$ cat src/rtl/cpu_mmu_ppn_seq.sv
// Sequences one microcode PPN command into timed transceiver enables and a RAM write strobe.
// Latency: SETUP + DRIVE_CYCLES + (writes only: WR_CYCLES + HOLD) + FIN cycles; done pulses in FIN.
// Backpressure: cmd_valid is sampled only in IDLE; requests arriving while busy are dropped, not queued.
//
// Ports:
//   sysclk, sys_rst_n        clock, asynchronous active-low reset
//   cmd_valid, cmd[1:0]      command request (00 read, 01 write both, 10 ring upper, 11 lower only)
//   PPN_25_10_IN[15:0]       PPN bus from page-table RAM, captured at the end of a read's DRIVE phase
//   EIPU_n, EIPL_n, EIPUR_n  transceiver enables (active low)
//   ESTOF_n                  transceiver direction (1 = PPN->IDB)
//   WPT_n                    page-table RAM write strobe (active low)
//   busy, done, ppn_hold     handshake and last captured PPN
module cpu_mmu_ppn_seq #(
  parameter int unsigned DRIVE_CYCLES = 1,
  parameter int unsigned WR_CYCLES    = 2
) (
  input  logic        sysclk,
  input  logic        sys_rst_n,
  input  logic        cmd_valid,
  input  logic [1:0]  cmd,
  input  logic [15:0] PPN_25_10_IN,
  output logic        EIPU_n,
  output logic        EIPL_n,
  output logic        EIPUR_n,
  output logic        ESTOF_n,
  output logic        WPT_n,
  output logic        busy,
  output logic        done,
  output logic [15:0] ppn_hold
);

  typedef enum logic [2:0] {
    S_IDLE  = 3'd0,
    S_SETUP = 3'd1,
    S_DRIVE = 3'd2,
    S_WSTB  = 3'd3,
    S_HOLD  = 3'd4,
    S_FIN   = 3'd5
  } state_t;

  localparam logic [1:0] CMD_RD   = 2'b00;
  localparam logic [1:0] CMD_RING = 2'b10;
  localparam logic [1:0] CMD_LOW  = 2'b11;

  // Down-counters hold (cycles - 1) so the phase ends when the count reaches zero.
  localparam logic [3:0] DRV_LD = 4'(DRIVE_CYCLES - 1);
  localparam logic [3:0] WR_LD  = 4'(WR_CYCLES - 1);

  state_t      state_q, state_d;
  logic [1:0]  cmd_r_q, cmd_r_d;
  logic [3:0]  cnt_q, cnt_d;
  logic [15:0] ppn_hold_q, ppn_hold_d;
  logic        eipu_n_q, eipu_n_d;
  logic        eipl_n_q, eipl_n_d;
  logic        eipur_n_q, eipur_n_d;
  logic        estof_n_q, estof_n_d;
  logic        wpt_n_q, wpt_n_d;
  logic        busy_q, busy_d;
  logic        done_q, done_d;

  // Next-state and counter logic.
  always_comb begin
    state_d    = state_q;
    cmd_r_d    = cmd_r_q;
    cnt_d      = cnt_q;
    ppn_hold_d = ppn_hold_q;

    unique case (state_q)
      S_IDLE: begin
        if (cmd_valid) begin
          cmd_r_d = cmd;
          state_d = S_SETUP;
        end
      end
      S_SETUP: begin
        state_d = S_DRIVE;
        cnt_d   = DRV_LD;
      end
      S_DRIVE: begin
        if (cnt_q == 4'd0) begin
          if (cmd_r_q == CMD_RD) begin
            // Capture on the last DRIVE edge, while the transceivers still drive the bus.
            ppn_hold_d = PPN_25_10_IN;
            state_d    = S_FIN;
          end else begin
            state_d = S_WSTB;
            cnt_d   = WR_LD;
          end
        end else begin
          cnt_d = cnt_q - 4'd1;
        end
      end
      S_WSTB: begin
        if (cnt_q == 4'd0) begin
          state_d = S_HOLD;
        end else begin
          cnt_d = cnt_q - 4'd1;
        end
      end
      S_HOLD:  state_d = S_FIN;
      S_FIN:   state_d = S_IDLE;
      default: state_d = S_IDLE;
    endcase
  end

  // Outputs are decoded from the next state and registered, so each output
  // reflects the state that is current in the same cycle, without an input-to-output path.
  always_comb begin
    eipu_n_d  = 1'b1;
    eipl_n_d  = 1'b1;
    eipur_n_d = 1'b1;
    estof_n_d = 1'b1;
    wpt_n_d   = 1'b1;
    busy_d    = (state_d != S_IDLE);
    done_d    = (state_d == S_FIN);

    // Direction is set from SETUP onwards, one cycle ahead of any enable.
    if (state_d == S_SETUP || state_d == S_DRIVE || state_d == S_WSTB || state_d == S_HOLD) begin
      estof_n_d = (cmd_r_d == CMD_RD);
    end

    // Enables stay asserted through the strobe and the hold cycle after it.
    if (state_d == S_DRIVE || state_d == S_WSTB || state_d == S_HOLD) begin
      eipu_n_d  = (cmd_r_d == CMD_LOW);
      eipl_n_d  = (cmd_r_d == CMD_RING);
      eipur_n_d = (cmd_r_d != CMD_RING);
    end

    if (state_d == S_WSTB) begin
      wpt_n_d = 1'b0;
    end
  end

  always_ff @(posedge sysclk or negedge sys_rst_n) begin
    if (!sys_rst_n) begin
      state_q    <= S_IDLE;
      cmd_r_q    <= 2'b00;
      cnt_q      <= 4'd0;
      ppn_hold_q <= 16'h0000;
      eipu_n_q   <= 1'b1;
      eipl_n_q   <= 1'b1;
      eipur_n_q  <= 1'b1;
      estof_n_q  <= 1'b1;
      wpt_n_q    <= 1'b1;
      busy_q     <= 1'b0;
      done_q     <= 1'b0;
    end else begin
      state_q    <= state_d;
      cmd_r_q    <= cmd_r_d;
      cnt_q      <= cnt_d;
      ppn_hold_q <= ppn_hold_d;
      eipu_n_q   <= eipu_n_d;
      eipl_n_q   <= eipl_n_d;
      eipur_n_q  <= eipur_n_d;
      estof_n_q  <= estof_n_d;
      wpt_n_q    <= wpt_n_d;
      busy_q     <= busy_d;
      done_q     <= done_d;
    end
  end

  assign EIPU_n   = eipu_n_q;
  assign EIPL_n   = eipl_n_q;
  assign EIPUR_n  = eipur_n_q;
  assign ESTOF_n  = estof_n_q;
  assign WPT_n    = wpt_n_q;
  assign busy     = busy_q;
  assign done     = done_q;
  assign ppn_hold = ppn_hold_q;

endmodule
$ cat config.mk
export PLATFORM = ihp-sg13g2
export DESIGN_NAME = cpu_mmu_ppn_seq
export DESIGN_NICKNAME = d
export VERILOG_FILES = /design/src/rtl/cpu_mmu_ppn_seq.sv
export SDC_FILE = /design/constraint.sdc
export NUM_CORES = 1
export LEC_CHECK = 0
export ABC_AREA = 1
export BUFFER_PORTS_ARGS = -buffer_cell sg13g2_buf_2
export CORE_MARGIN = 22
export CORE_UTILIZATION = 46
export DETAILED_ROUTE_END_ITERATION = 8
export PLACE_DENSITY = 0.86
export REMOVE_ABC_BUFFERS = 1
export SYNTH_ARGS = -nofsm -noshare
export SYNTH_HDL_FRONTEND = slang
export SYNTH_SLANG_ARGS = --single-unit
$ cat constraint.sdc
create_clock -name sysclk -period 1.1 [get_ports sysclk]
set_input_delay 0.11 -clock sysclk [delete_from_list [all_inputs] [get_ports sysclk]]
set_output_delay 0.11 -clock sysclk [all_outputs]
set_load 0.03 [all_outputs]
Word-level counts from Yosys, hierarchy flattened. Cells that the tools add are included.

Output and inout bits: 23. Register bits: 32.

Eq/ne operators: 14. Reduce and logical (&&, ||, !) cells: 13. Add/subtract/negate cells: 1. Mux-type cells: 16.

Operator list (count): 3-bit case mux with 5 select lines (1); 3-bit by 2-bit equality test with 1-bit output (second input constant) (4); 3-bit 2-to-1 mux (4); 4-bit 2-to-1 mux (3); 4-bit case mux with 3 select lines (1); 3-bit equality test (second input constant) (3); 3-bit by 1-bit equality test with 1-bit output (second input constant) (2); 3-bit AND reduction (2); 3-bit nonzero test (2); 1-bit logical OR (5); 1-bit 2-to-1 mux (5); 2-bit equality test (second input constant) (2); 2-bit zero test (2); 4-bit zero test (1); 2-bit 2-to-1 mux (2); 2-bit != test (second input constant) (2); 4-bit by 1-bit subtractor with 4-bit output (second input constant) (1); 3-bit zero test (1); 3-bit != test (second input constant) (1).

Logic depth before layout (Yosys ltp). Gate-level depths: netlist of run 1.

Word-level depth: 9. Gate-level depth with buffers: 8. Depth with buffers taken out: 7.

Worst setup path before layout of run 1. OpenSTA, ideal clock, no wires.

Path kind: register to register. Start point: reg cnt_q[0]. End point: reg ppn_hold_q[0] (netlist: ppn_hold[0]). Clock period less this slack: 1014 ps. Arrival time: 887 ps. Slack: 86 ps. Library setup time: 127 ps. Cell stages (with the launch flop): 8. Required time: 973 ps. Cell sequence: dfrbpq_1 -> nor2_2 -> nand3_1 -> nor2b_2 -> and2_1 -> nand2_2 -> buf_4 -> o21ai_1.

Word-level cells in the longest chain between the ends: 2.

RTL lines: start, declared (line 51) `logic [3:0] cnt_q, cnt_d;`; start signal, assigned (line 150) `cnt_q <= cnt_d;`; 4-bit zero test (line 80) `if (cnt_q == 4'd0) begin`; 3-bit AND reduction (no source line); end signal, assigned (line 151) `ppn_hold_q <= ppn_hold_d;`; end, declared (line 52) `logic [15:0] ppn_hold_q, ppn_hold_d;`.

Every way passes these cells. A chain may end at the register's enable or synchronous reset.

Worst setup path after layout of run 1.
Start point: reg cnt_q[1]. End point: reg eipu_n_q (netlist: EIPU_n).

Word-level cells in the longest chain between the ends: 7. Elaborated cells between the ends (all ways): 10. Those cells by class: eq/ne: 3; mux: 4; reduce/logical: 3.

RTL lines: 4-bit zero test * (line 80, 94); 3-bit 2-to-1 mux, on equally long branches (line 94, 80); 3-bit case mux with 5 select lines * (line 68) `unique case (state_q)`; 3-bit by 2-bit equality test with 1-bit output (line 123) `if (state_d == S_DRIVE || state_d == S_WSTB || state_d == S_HOLD) begin`; 1-bit logical OR (line 123); 1-bit logical OR * (line 123); 1-bit 2-to-1 mux * (line 123); end signal, assigned (line 152) `eipu_n_q <= eipu_n_d;`; end, declared (line 53) `logic eipu_n_q, eipu_n_d;`.

Mark *: on every way between the ends. The rest lies on a longest branch, timed or not.

==> results.cfg, run 1 <==
[run_status]
status = complete, but fails checks
violations = negative setup slack

[power_and_ir_drop]
peakVddDrop_v = 0.0187
p_per_area_nw_per_um2 = 1510
leakage_nw = 147

[worst_setup_path]
startpoint_type = flop
path_max_fanout = 3
worstPathRequired_ps = 1190
rrSetupSlack_ps = -5
path_class = flop to flop
crit_arrival_ps = 1200
crit_path_end_kind = flop

[drt]
vias = 1124
via_per_inst = 4.97
route.detailed.drc = 0
drtAntennaViolNets = 0
finalWirelength_um = 4510
drt-initial-drc-count = 26
routedWlPerCell_um = 20.0
drtPass1Iterations = 4

[synthesis]
synth_top_area_cell = dfrbpq_1
ys_seq_area_frac = 0.624
post_synth.cell_area_avg_um2 = 16.4
synth-main-ff-cell = dfrbpq_1
ys_seq_elements = 32
yosysUniqueCellTypes = 17
ys_warn_count = 1
synth_most_common_cell = dfrbpq_1
synth_top_area_frac = 0.624
synthesis.area_um2 = 2510
syn-instance-count = 153
synth_area_leaders = dfrbpq_1 (62%), o21ai_1 (8.3%), nand2_1 (8.1%)
synth_top_cells_by_count = dfrbpq_1 (32), inv_1 (31), nand2_1 (28)

[sta]
finalCritPeriodShare = 1.00
skew_ps = 4.79
hold_ws_ps = 61.9
fmax_mhz = 905
drv_fanout = 0
final_max_slew_viol_count = 0
setup_viol = 1
tightest_slew_ps = 210
fin_ws_ps = -5.00
slew_headroom = 0.916
min_period_ps = 1100
grt_setup_unrepaired = yes
finalHoldViolations = 0

[clock_tree]
cts_root_buffer = buf_4
h-tree-depth = 3
cts_num_sinks = 32
clkTransAtPathRegs_ps = 40
tritoncts = built
cts_hold_buf = 0
cts-buffers-inserted = 9
clk_latency_ps = 220
clock_path_buffers = 2

[job]
drv_cap = 0

[placement]
place_area_um2 = 2970
dp.cells = 206
dp_hpwl_um = 3430
gp_congestion = 0.513
port_buffers = 43

[layout]
final_nets = 249
final_cell_count_no_fill = 226
fillers = 284
antenna_cells = 0
area.growth.synth_to_final_pct = 28.2
register_area_um2 = 1570
final_area_um2 = 3220
drive_gt1_frac = 0.292
multiInputGateArea_um2 = 733
final_util = 0.611

[global_routing]
antenna_found_initial = 0
grt_pass1_vias = 1108
overflow = 0
grt_max_degree = 9
gr-usage-all-layers = 0.0455
grt_pass1_wl_um = 6670

[floorplan]
die_y_um = 118
io_pins = 44
start_util = 0.476
die_area_um2 = 13900
coreArea_um2 = 5270
tapCellCount = 0
fp-row-count = 19
die_w_um = 118

[hold_path]
hp-class = input port to flop
-- flip-flops by register name, summed over array words and instances (netlist names) --
signal and flops:
EIPL_n 1, EIPUR_n 1, EIPU_n 1, ESTOF_n 1
WPT_n 1, busy 1, cmd_r_q 2, cnt_q 4
done 1, ppn_hold 16, state_q 3
-- placed cells by master (no fill, tap or decap) --
master / instances
nor2_1: 8
nand2_1: 27
buf_8: 1
nand2_2: 3
buf_1: 19
inv_2: 1
or2_1: 1
a21oi_1: 5
nand3b_1: 1
and2_1: 2
nand3_1: 6
buf_4: 13
dfrbpq_1: 31
nand2b_1: 3
inv_1: 30
nor2b_2: 1
nor2b_1: 4
buf_2: 44
nor2_2: 2
dfrbpq_2: 1
o21ai_1: 23
-- through the flow --
step | setup TNS, ps | setup slack, ps | total power (W)
after detailed placement | -45.7 | -12.3 | 0.00421
after floorplan | -932 | -58.2 | 0.00354
final | -5.00 | -5.00 | 0.00487
after CTS | 0 | 1.07 | 0.00477
after global placement | 0 | 48.6 | 0.00417
after global routing | -2100 | -132 | 0.00516
-- kinds of logic (layout without fill, tap and decap cells) --
group / count (synthesis) / in the layout / synth area share
simple gates: 58 / 58 / 0.188
buf+inv: 35 / 108 / 0.0874
flops: 32 / 32 / 0.624
compound gates: 28 / 28 / 0.101
-- worst paths after layout --
kind / from / endpoint / depth (start not counted)
max in group asynchronous: sys_rst_n / cmd_r_q[1] / 2
min in group asynchronous: sys_rst_n / ppn_hold[5] / 1
max reg2reg: cnt_q[1] / EIPU_n / 9
max: cnt_q[1] / EIPU_n / 9
min: PPN_25_10_IN[14] / ppn_hold[14] / 3
min reg2reg: ppn_hold[0] / ppn_hold[0] / 2
-- routing by layer --
layer   GRT usage  share of wire  routed length, um  vias up
Metal4          0          0.025                112        2
Metal1          -              -                  -      644
Metal5          0         0.0024                 11        -
Metal2      0.123           0.60               2690      453
Metal3     0.0662           0.38               1700       25
-- where the power goes --
part | internal (W) | switching (W) | total (W)
clock | 0.000298 | 0.000242 | 0.000540
combinational | 0.000733 | 0.00111 | 0.00184
sequential | 0.00234 | 0.000146 | 0.00249
-- worst max-delay path: stages (launching register included) --
cell and delay (ps):
dfrbpq_2 200, nor2_2 80, nand3_1 140, buf_1 110
buf_1 70, nand3b_1 120, nand3_1 70, buf_2 100
inv_2 40, a21oi_1 50
-- cell type report --
class	count	area share
flip-flops and latches	32	0.487
multi-input cells	86	0.227
repair buffers	68	0.192
inverters	31	0.0529
clock buffers	9	0.0405
-- timing repair --
action / CTS / global route
hold endpoints to repair: 0 / 0
resized for setup: 0 / 10
endpoints found under the setup margin: 6 / 26
cloned: 0 / 0
pin swaps: 1 / 5
setup buffers: 2 / 9
(Power assumes the default switching activity.)
==> run 2: changes to the inputs <==
==> constraint.sdc (replaced) <==
create_clock -name sysclk -period 0.9 [get_ports sysclk]
set_input_delay 0.09 -clock sysclk [delete_from_list [all_inputs] [get_ports sysclk]]
set_output_delay 0.09 -clock sysclk [all_outputs]
set_load 0.03 [all_outputs]
==> results.cfg, run 2 (synthesized netlist as in run 1, its figures left out) <==
[sta]
slew_headroom = 0.909
finalHoldViolations = 0
hold_ws_ps = 39.6
final_max_slew_viol_count = 0
fmax_mhz = 946
fin_ws_ps = -158
tightest_slew_ps = 227
grt_setup_unrepaired = yes
setup_viol = 30
finalCritPeriodShare = 1.18
skew_ps = 3.32
min_period_ps = 1060
drv_fanout = 0

[worst_setup_path]
cp-endpoint = ppn_hold[1]
crit_arrival_ps = 1140
startpoint_type = flop
reg2reg_depth = 7
r2r-start = cnt_q[0]
path_class = flop to flop
reg2reg_to = ppn_hold[1]
crit_path_end_kind = flop
critical_path.startpoint = cnt_q[0]
worstPathRequired_ps = 980
path_max_fanout = 8
rrSetupSlack_ps = -160

[run_status]
violations = negative setup slack
status = complete, but fails checks

[floorplan]
die_y_um = 118
start_util = 0.476
tapCellCount = 0
io_pins = 44
die_area_um2 = 13900
fp-row-count = 19
coreArea_um2 = 5270
die_w_um = 118

[job]
drv_cap = 0

[layout]
antenna_cells = 0
drive_gt1_frac = 0.346
largest_reg_flops = 16
area.growth.synth_to_final_pct = 35.2
final_util = 0.644
final_nets = 266
final_cell_count_no_fill = 243
mostFrequentLayoutCells = buf_2 (50), dfrbpq_1 (30), buf_1 (30)
final_common_cell = buf_2

[clock_tree]
clk_latency_ps = 220
cts_hold_buf = 0
h-tree-depth = 3
clkTransAtPathRegs_ps = 40
clock_path_buffers = 2
cts_root_buffer = buf_4
cts-buffers-inserted = 9
cts_num_sinks = 32
tritoncts = built

[global_routing]
antenna_found_initial = 0
grt_pass1_wl_um = 7550
grt_max_degree = 9
grt_pass1_vias = 1130
gr-usage-all-layers = 0.0513
overflow = 0

[drt]
routedWlPerCell_um = 20.8
vias = 1179
route.detailed.drc = 0
via_per_inst = 4.85
finalWirelength_um = 5040
drtAntennaViolNets = 0
drt-initial-drc-count = 37
drtPass1Iterations = 4

[power_and_ir_drop]
leakage_nw = 143
peakVddDrop_v = 0.0203
p_per_area_nw_per_um2 = 1820

[placement]
dp.cells = 224
dp_hpwl_um = 3920
port_buffers = 43
gp_congestion = 0.505

[hold_path]
hp-class = input port to flop
-- run 2: changes by cell type in the layout (fill, tap and decap cells not counted), sizes merged --
cell,delta
buf,+17
-- run 2: layout make-up --
cell class	instances	area, um2
Sequential cell	32	1570
Inverter	31	172
Clock buffer	9	131
Multi-Input combinational cell	86	769
Fill cell	261	1880
Timing Repair Buffer	85	753
-- run 2: power by group --
group | switching (W) | internal [W] | total (W)
clock network | 0.000299 | 0.000364 | 0.000663
registers | 0.000198 | 0.00287 | 0.00307
logic | 0.00144 | 0.00100 | 0.00244
-- run 2: critical path: stages (launching register included) --
cell and delay [ps]:
dfrbpq_2 190, nor2_2 60, nand3_1 130, nor2b_2 80
and2_1 120, nand2_2 120, buf_4 130, o21ai_1 90
-- run 2: per-layer routing --
layer | vias up | track usage | wire [um]
Metal1 | 675 | - | -
Metal4 | 2 | 0 | 85
Metal2 | 476 | 0.152 | 3130
Metal3 | 26 | 0.0651 | 1820
Metal5 | - | 0 | 8
-- run 2: repair_timing --
| item | 4_1_cts | 5_1_grt |
|---|---|---|
| pin swaps | 4 | 9 |
| gates resized for setup | 12 | 12 |
| endpoints found under the setup margin | 31 | 32 |
| setup buffers | 9 | 4 |
-- run 2: worst min path at each step --
| stage | to | from | slack (ps) | cells after the start |
|---|---|---|---|---|
| 3_5_place_dp | ppn_hold[8] | PPN_25_10_IN[8] | 270 | 3 |
| 5_1_grt | ppn_hold[6] | PPN_25_10_IN[6] | 30 | 3 |
| 6_report | ppn_hold[6] | PPN_25_10_IN[6] | 40 | 3 |
| 2_1_floorplan | EIPL_n | sys_rst_n | 190 | 0 |
| 3_3_place_gp | ppn_hold[4] | PPN_25_10_IN[4] | 260 | 3 |
| 4_1_cts | ppn_hold[8] | PPN_25_10_IN[8] | 40 | 3 |
-- run 2: stage by stage --
step / TNS, ps / power (W) / instance area, um2 / worst slack, ps
floorplan: -5170 / 0.00433 / 2460 / -258
global placement: -1150 / 0.00516 / 3100 / -70.7
detailed placement: -3220 / 0.00527 / 3110 / -142
CTS: -3060 / 0.00609 / 3330 / -136
global route: -6360 / 0.00652 / 3400 / -251
finish: -3710 / 0.00617 / 3400 / -158
==> run 3: changes to the inputs <==
--- a/config.mk
+++ b/config.mk
@@ -8,9 +8,10 @@
 export ABC_AREA = 1
 export BUFFER_PORTS_ARGS = -buffer_cell sg13g2_buf_2
 export CORE_MARGIN = 22
-export CORE_UTILIZATION = 46
+export CORE_UTILIZATION = 48
+export CTS_BUF_LIST = sg13g2_buf_8
 export DETAILED_ROUTE_END_ITERATION = 8
-export PLACE_DENSITY = 0.86
+export PLACE_DENSITY = 0.89
 export REMOVE_ABC_BUFFERS = 1
 export SYNTH_ARGS = -nofsm -noshare
 export SYNTH_HDL_FRONTEND = slang
==> results.cfg, run 3 (synthesized netlist as in run 1, its figures left out) <==
[clock_tree]
clock_path_buffers = 2
clk_latency_ps = 170
cts-buffers-inserted = 9
cts_num_sinks = 32
clkTransAtPathRegs_ps = 30
tritoncts = built
cts_hold_buf = 0
h-tree-depth = 3
cts_root_buffer = buf_8

[worst_setup_path]
path_cells = nor2_2, nand3_1, buf_2, o21ai_1, nand3_1, nor2b_1, nor2b_1
crit_arrival_ps = 1210
slowest_delay_ps = 200
path_buf_inv = 1
path_class = flop to flop
path_delay_family = simple AND/OR/NAND/NOR gates
crit_path_end_kind = flop
path_max_fanout = 5
crit_slowest_cell = nand3_1
startpoint_type = flop
worstPathRequired_ps = 950
reg2reg_depth = 7
crit_cells = 7

[drt]
drtAntennaViolNets = 0
via_per_inst = 6.09
routedWlPerCell_um = 29.2
route.detailed.drc = 0
drtPass1Iterations = 4
wl_metal4_um = 604
finalWirelength_um = 7210
wl_metal2_um = 3660
vias = 1505
wl_metal3_um = 2940
drt-initial-drc-count = 147

[sta]
fmax_mhz = 856
finalHoldViolations = 0
slew_headroom = 0.917
setup_viol = 30
skew_ps = 1.90
tightest_slew_ps = 208
drv_fanout = 0
fin_ws_ps = -269
grt_setup_unrepaired = yes
min_period_ps = 1170
finalCritPeriodShare = 1.30
final_max_slew_viol_count = 0

[job]
drv_cap = 0

[global_routing]
antenna_found_initial = 0
grt_max_degree = 9
overflow = 0
grt_pass1_vias = 1296
grt_pass1_wl_um = 9010
gr-usage-all-layers = 0.0622

[placement]
gp_congestion = 0.570
dp_slack_ps = -138
dp_hpwl_um = 3730
port_buffers = 43

[layout]
antenna_cells = 0
fillers = 172
final_nets = 270
mostFrequentLayoutCells = buf_2 (47), buf_1 (32), inv_1 (29)
area.growth.synth_to_final_pct = 45.6
drive_gt1_frac = 0.372
largest_reg_flops = 16
final_common_cell = buf_2

[power_and_ir_drop]
power.total_w = 0.00709
p_per_area_nw_per_um2 = 1940
peakVddDrop_v = 0.0173
leakage_nw = 116

[hold_path]
hold_depth = 3
hp-class = input port to flop

[floorplan]
start_util = 0.513
fp-row-count = 18
io_pins = 44
die_w_um = 116
coreArea_um2 = 4900
die_y_um = 116
tapCellCount = 0
die_area_um2 = 13500

[run_status]
status = complete, but fails checks
violations = negative setup slack
[run 3: report_power, final]
part / total (W) / internal [W] / switching [W]
clock network: 0.00115 / 0.000732 / 0.000413
logic: 0.00283 / 0.00114 / 0.00168
registers: 0.00312 / 0.00288 / 0.000243
total: 0.00709 / 0.00476 / 0.00234
[run 3: repair_timing]
action,in CTS,in global routing
setup endpoints to repair,29,32
setup buffers,7,7
cloned,0,0
resized for setup,14,27
pin swaps,5,7
[run 3: worst paths after layout]
kind	from	end	slack [ps]
max	cnt_q[0]	ESTOF_n	-270
min	PPN_25_10_IN[13]	ppn_hold[13]	110
max reg2reg	cnt_q[0]	ESTOF_n	-270
min reg2reg	ppn_hold[13]	ppn_hold[13]	300
max in group asynchronous	sys_rst_n	ppn_hold[9]	470
min in group asynchronous	sys_rst_n	cnt_q[3]	150
[run 3: stage by stage]
step	TNS (ps)	util	cells	area [um2]	hold WS [ps]
floorplan	-5170	-	149	2460	187
global placement	-1730	0.643	226	3150	264
detailed placement	-2540	0.643	226	3150	266
CTS	-3520	0.716	241	3510	94.3
global route	-8010	0.747	247	3660	105
finish	-5970	0.747	247	3660	106
[run 3: metal layers]
layer / part of all wire / vias to the layer above / global-route usage
Metal5: 0 / - / 0
Metal4: 0.084 / 0 / 0.00554
Metal3: 0.41 / 89 / 0.0887
Metal2: 0.51 / 730 / 0.165
Metal1: - / 686 / -
[run 3: final cells by class]
cell class                      instances  area [um2]  area share
Inverter                               31         172      0.0471
Sequential cell                        32        1570       0.431
Timing Repair Buffer                   89         916       0.250
Multi-Input combinational cell         86         782       0.214
Clock buffer                            9         212      0.0580
[run 3: worst min-delay path, delay by kind of cell]
| family | cells | cell delay (ps) |
|---|---|---|
| buffers and inverters | 2 | 90 |
| AOI/OAI and AO/OA | 1 | 60 |
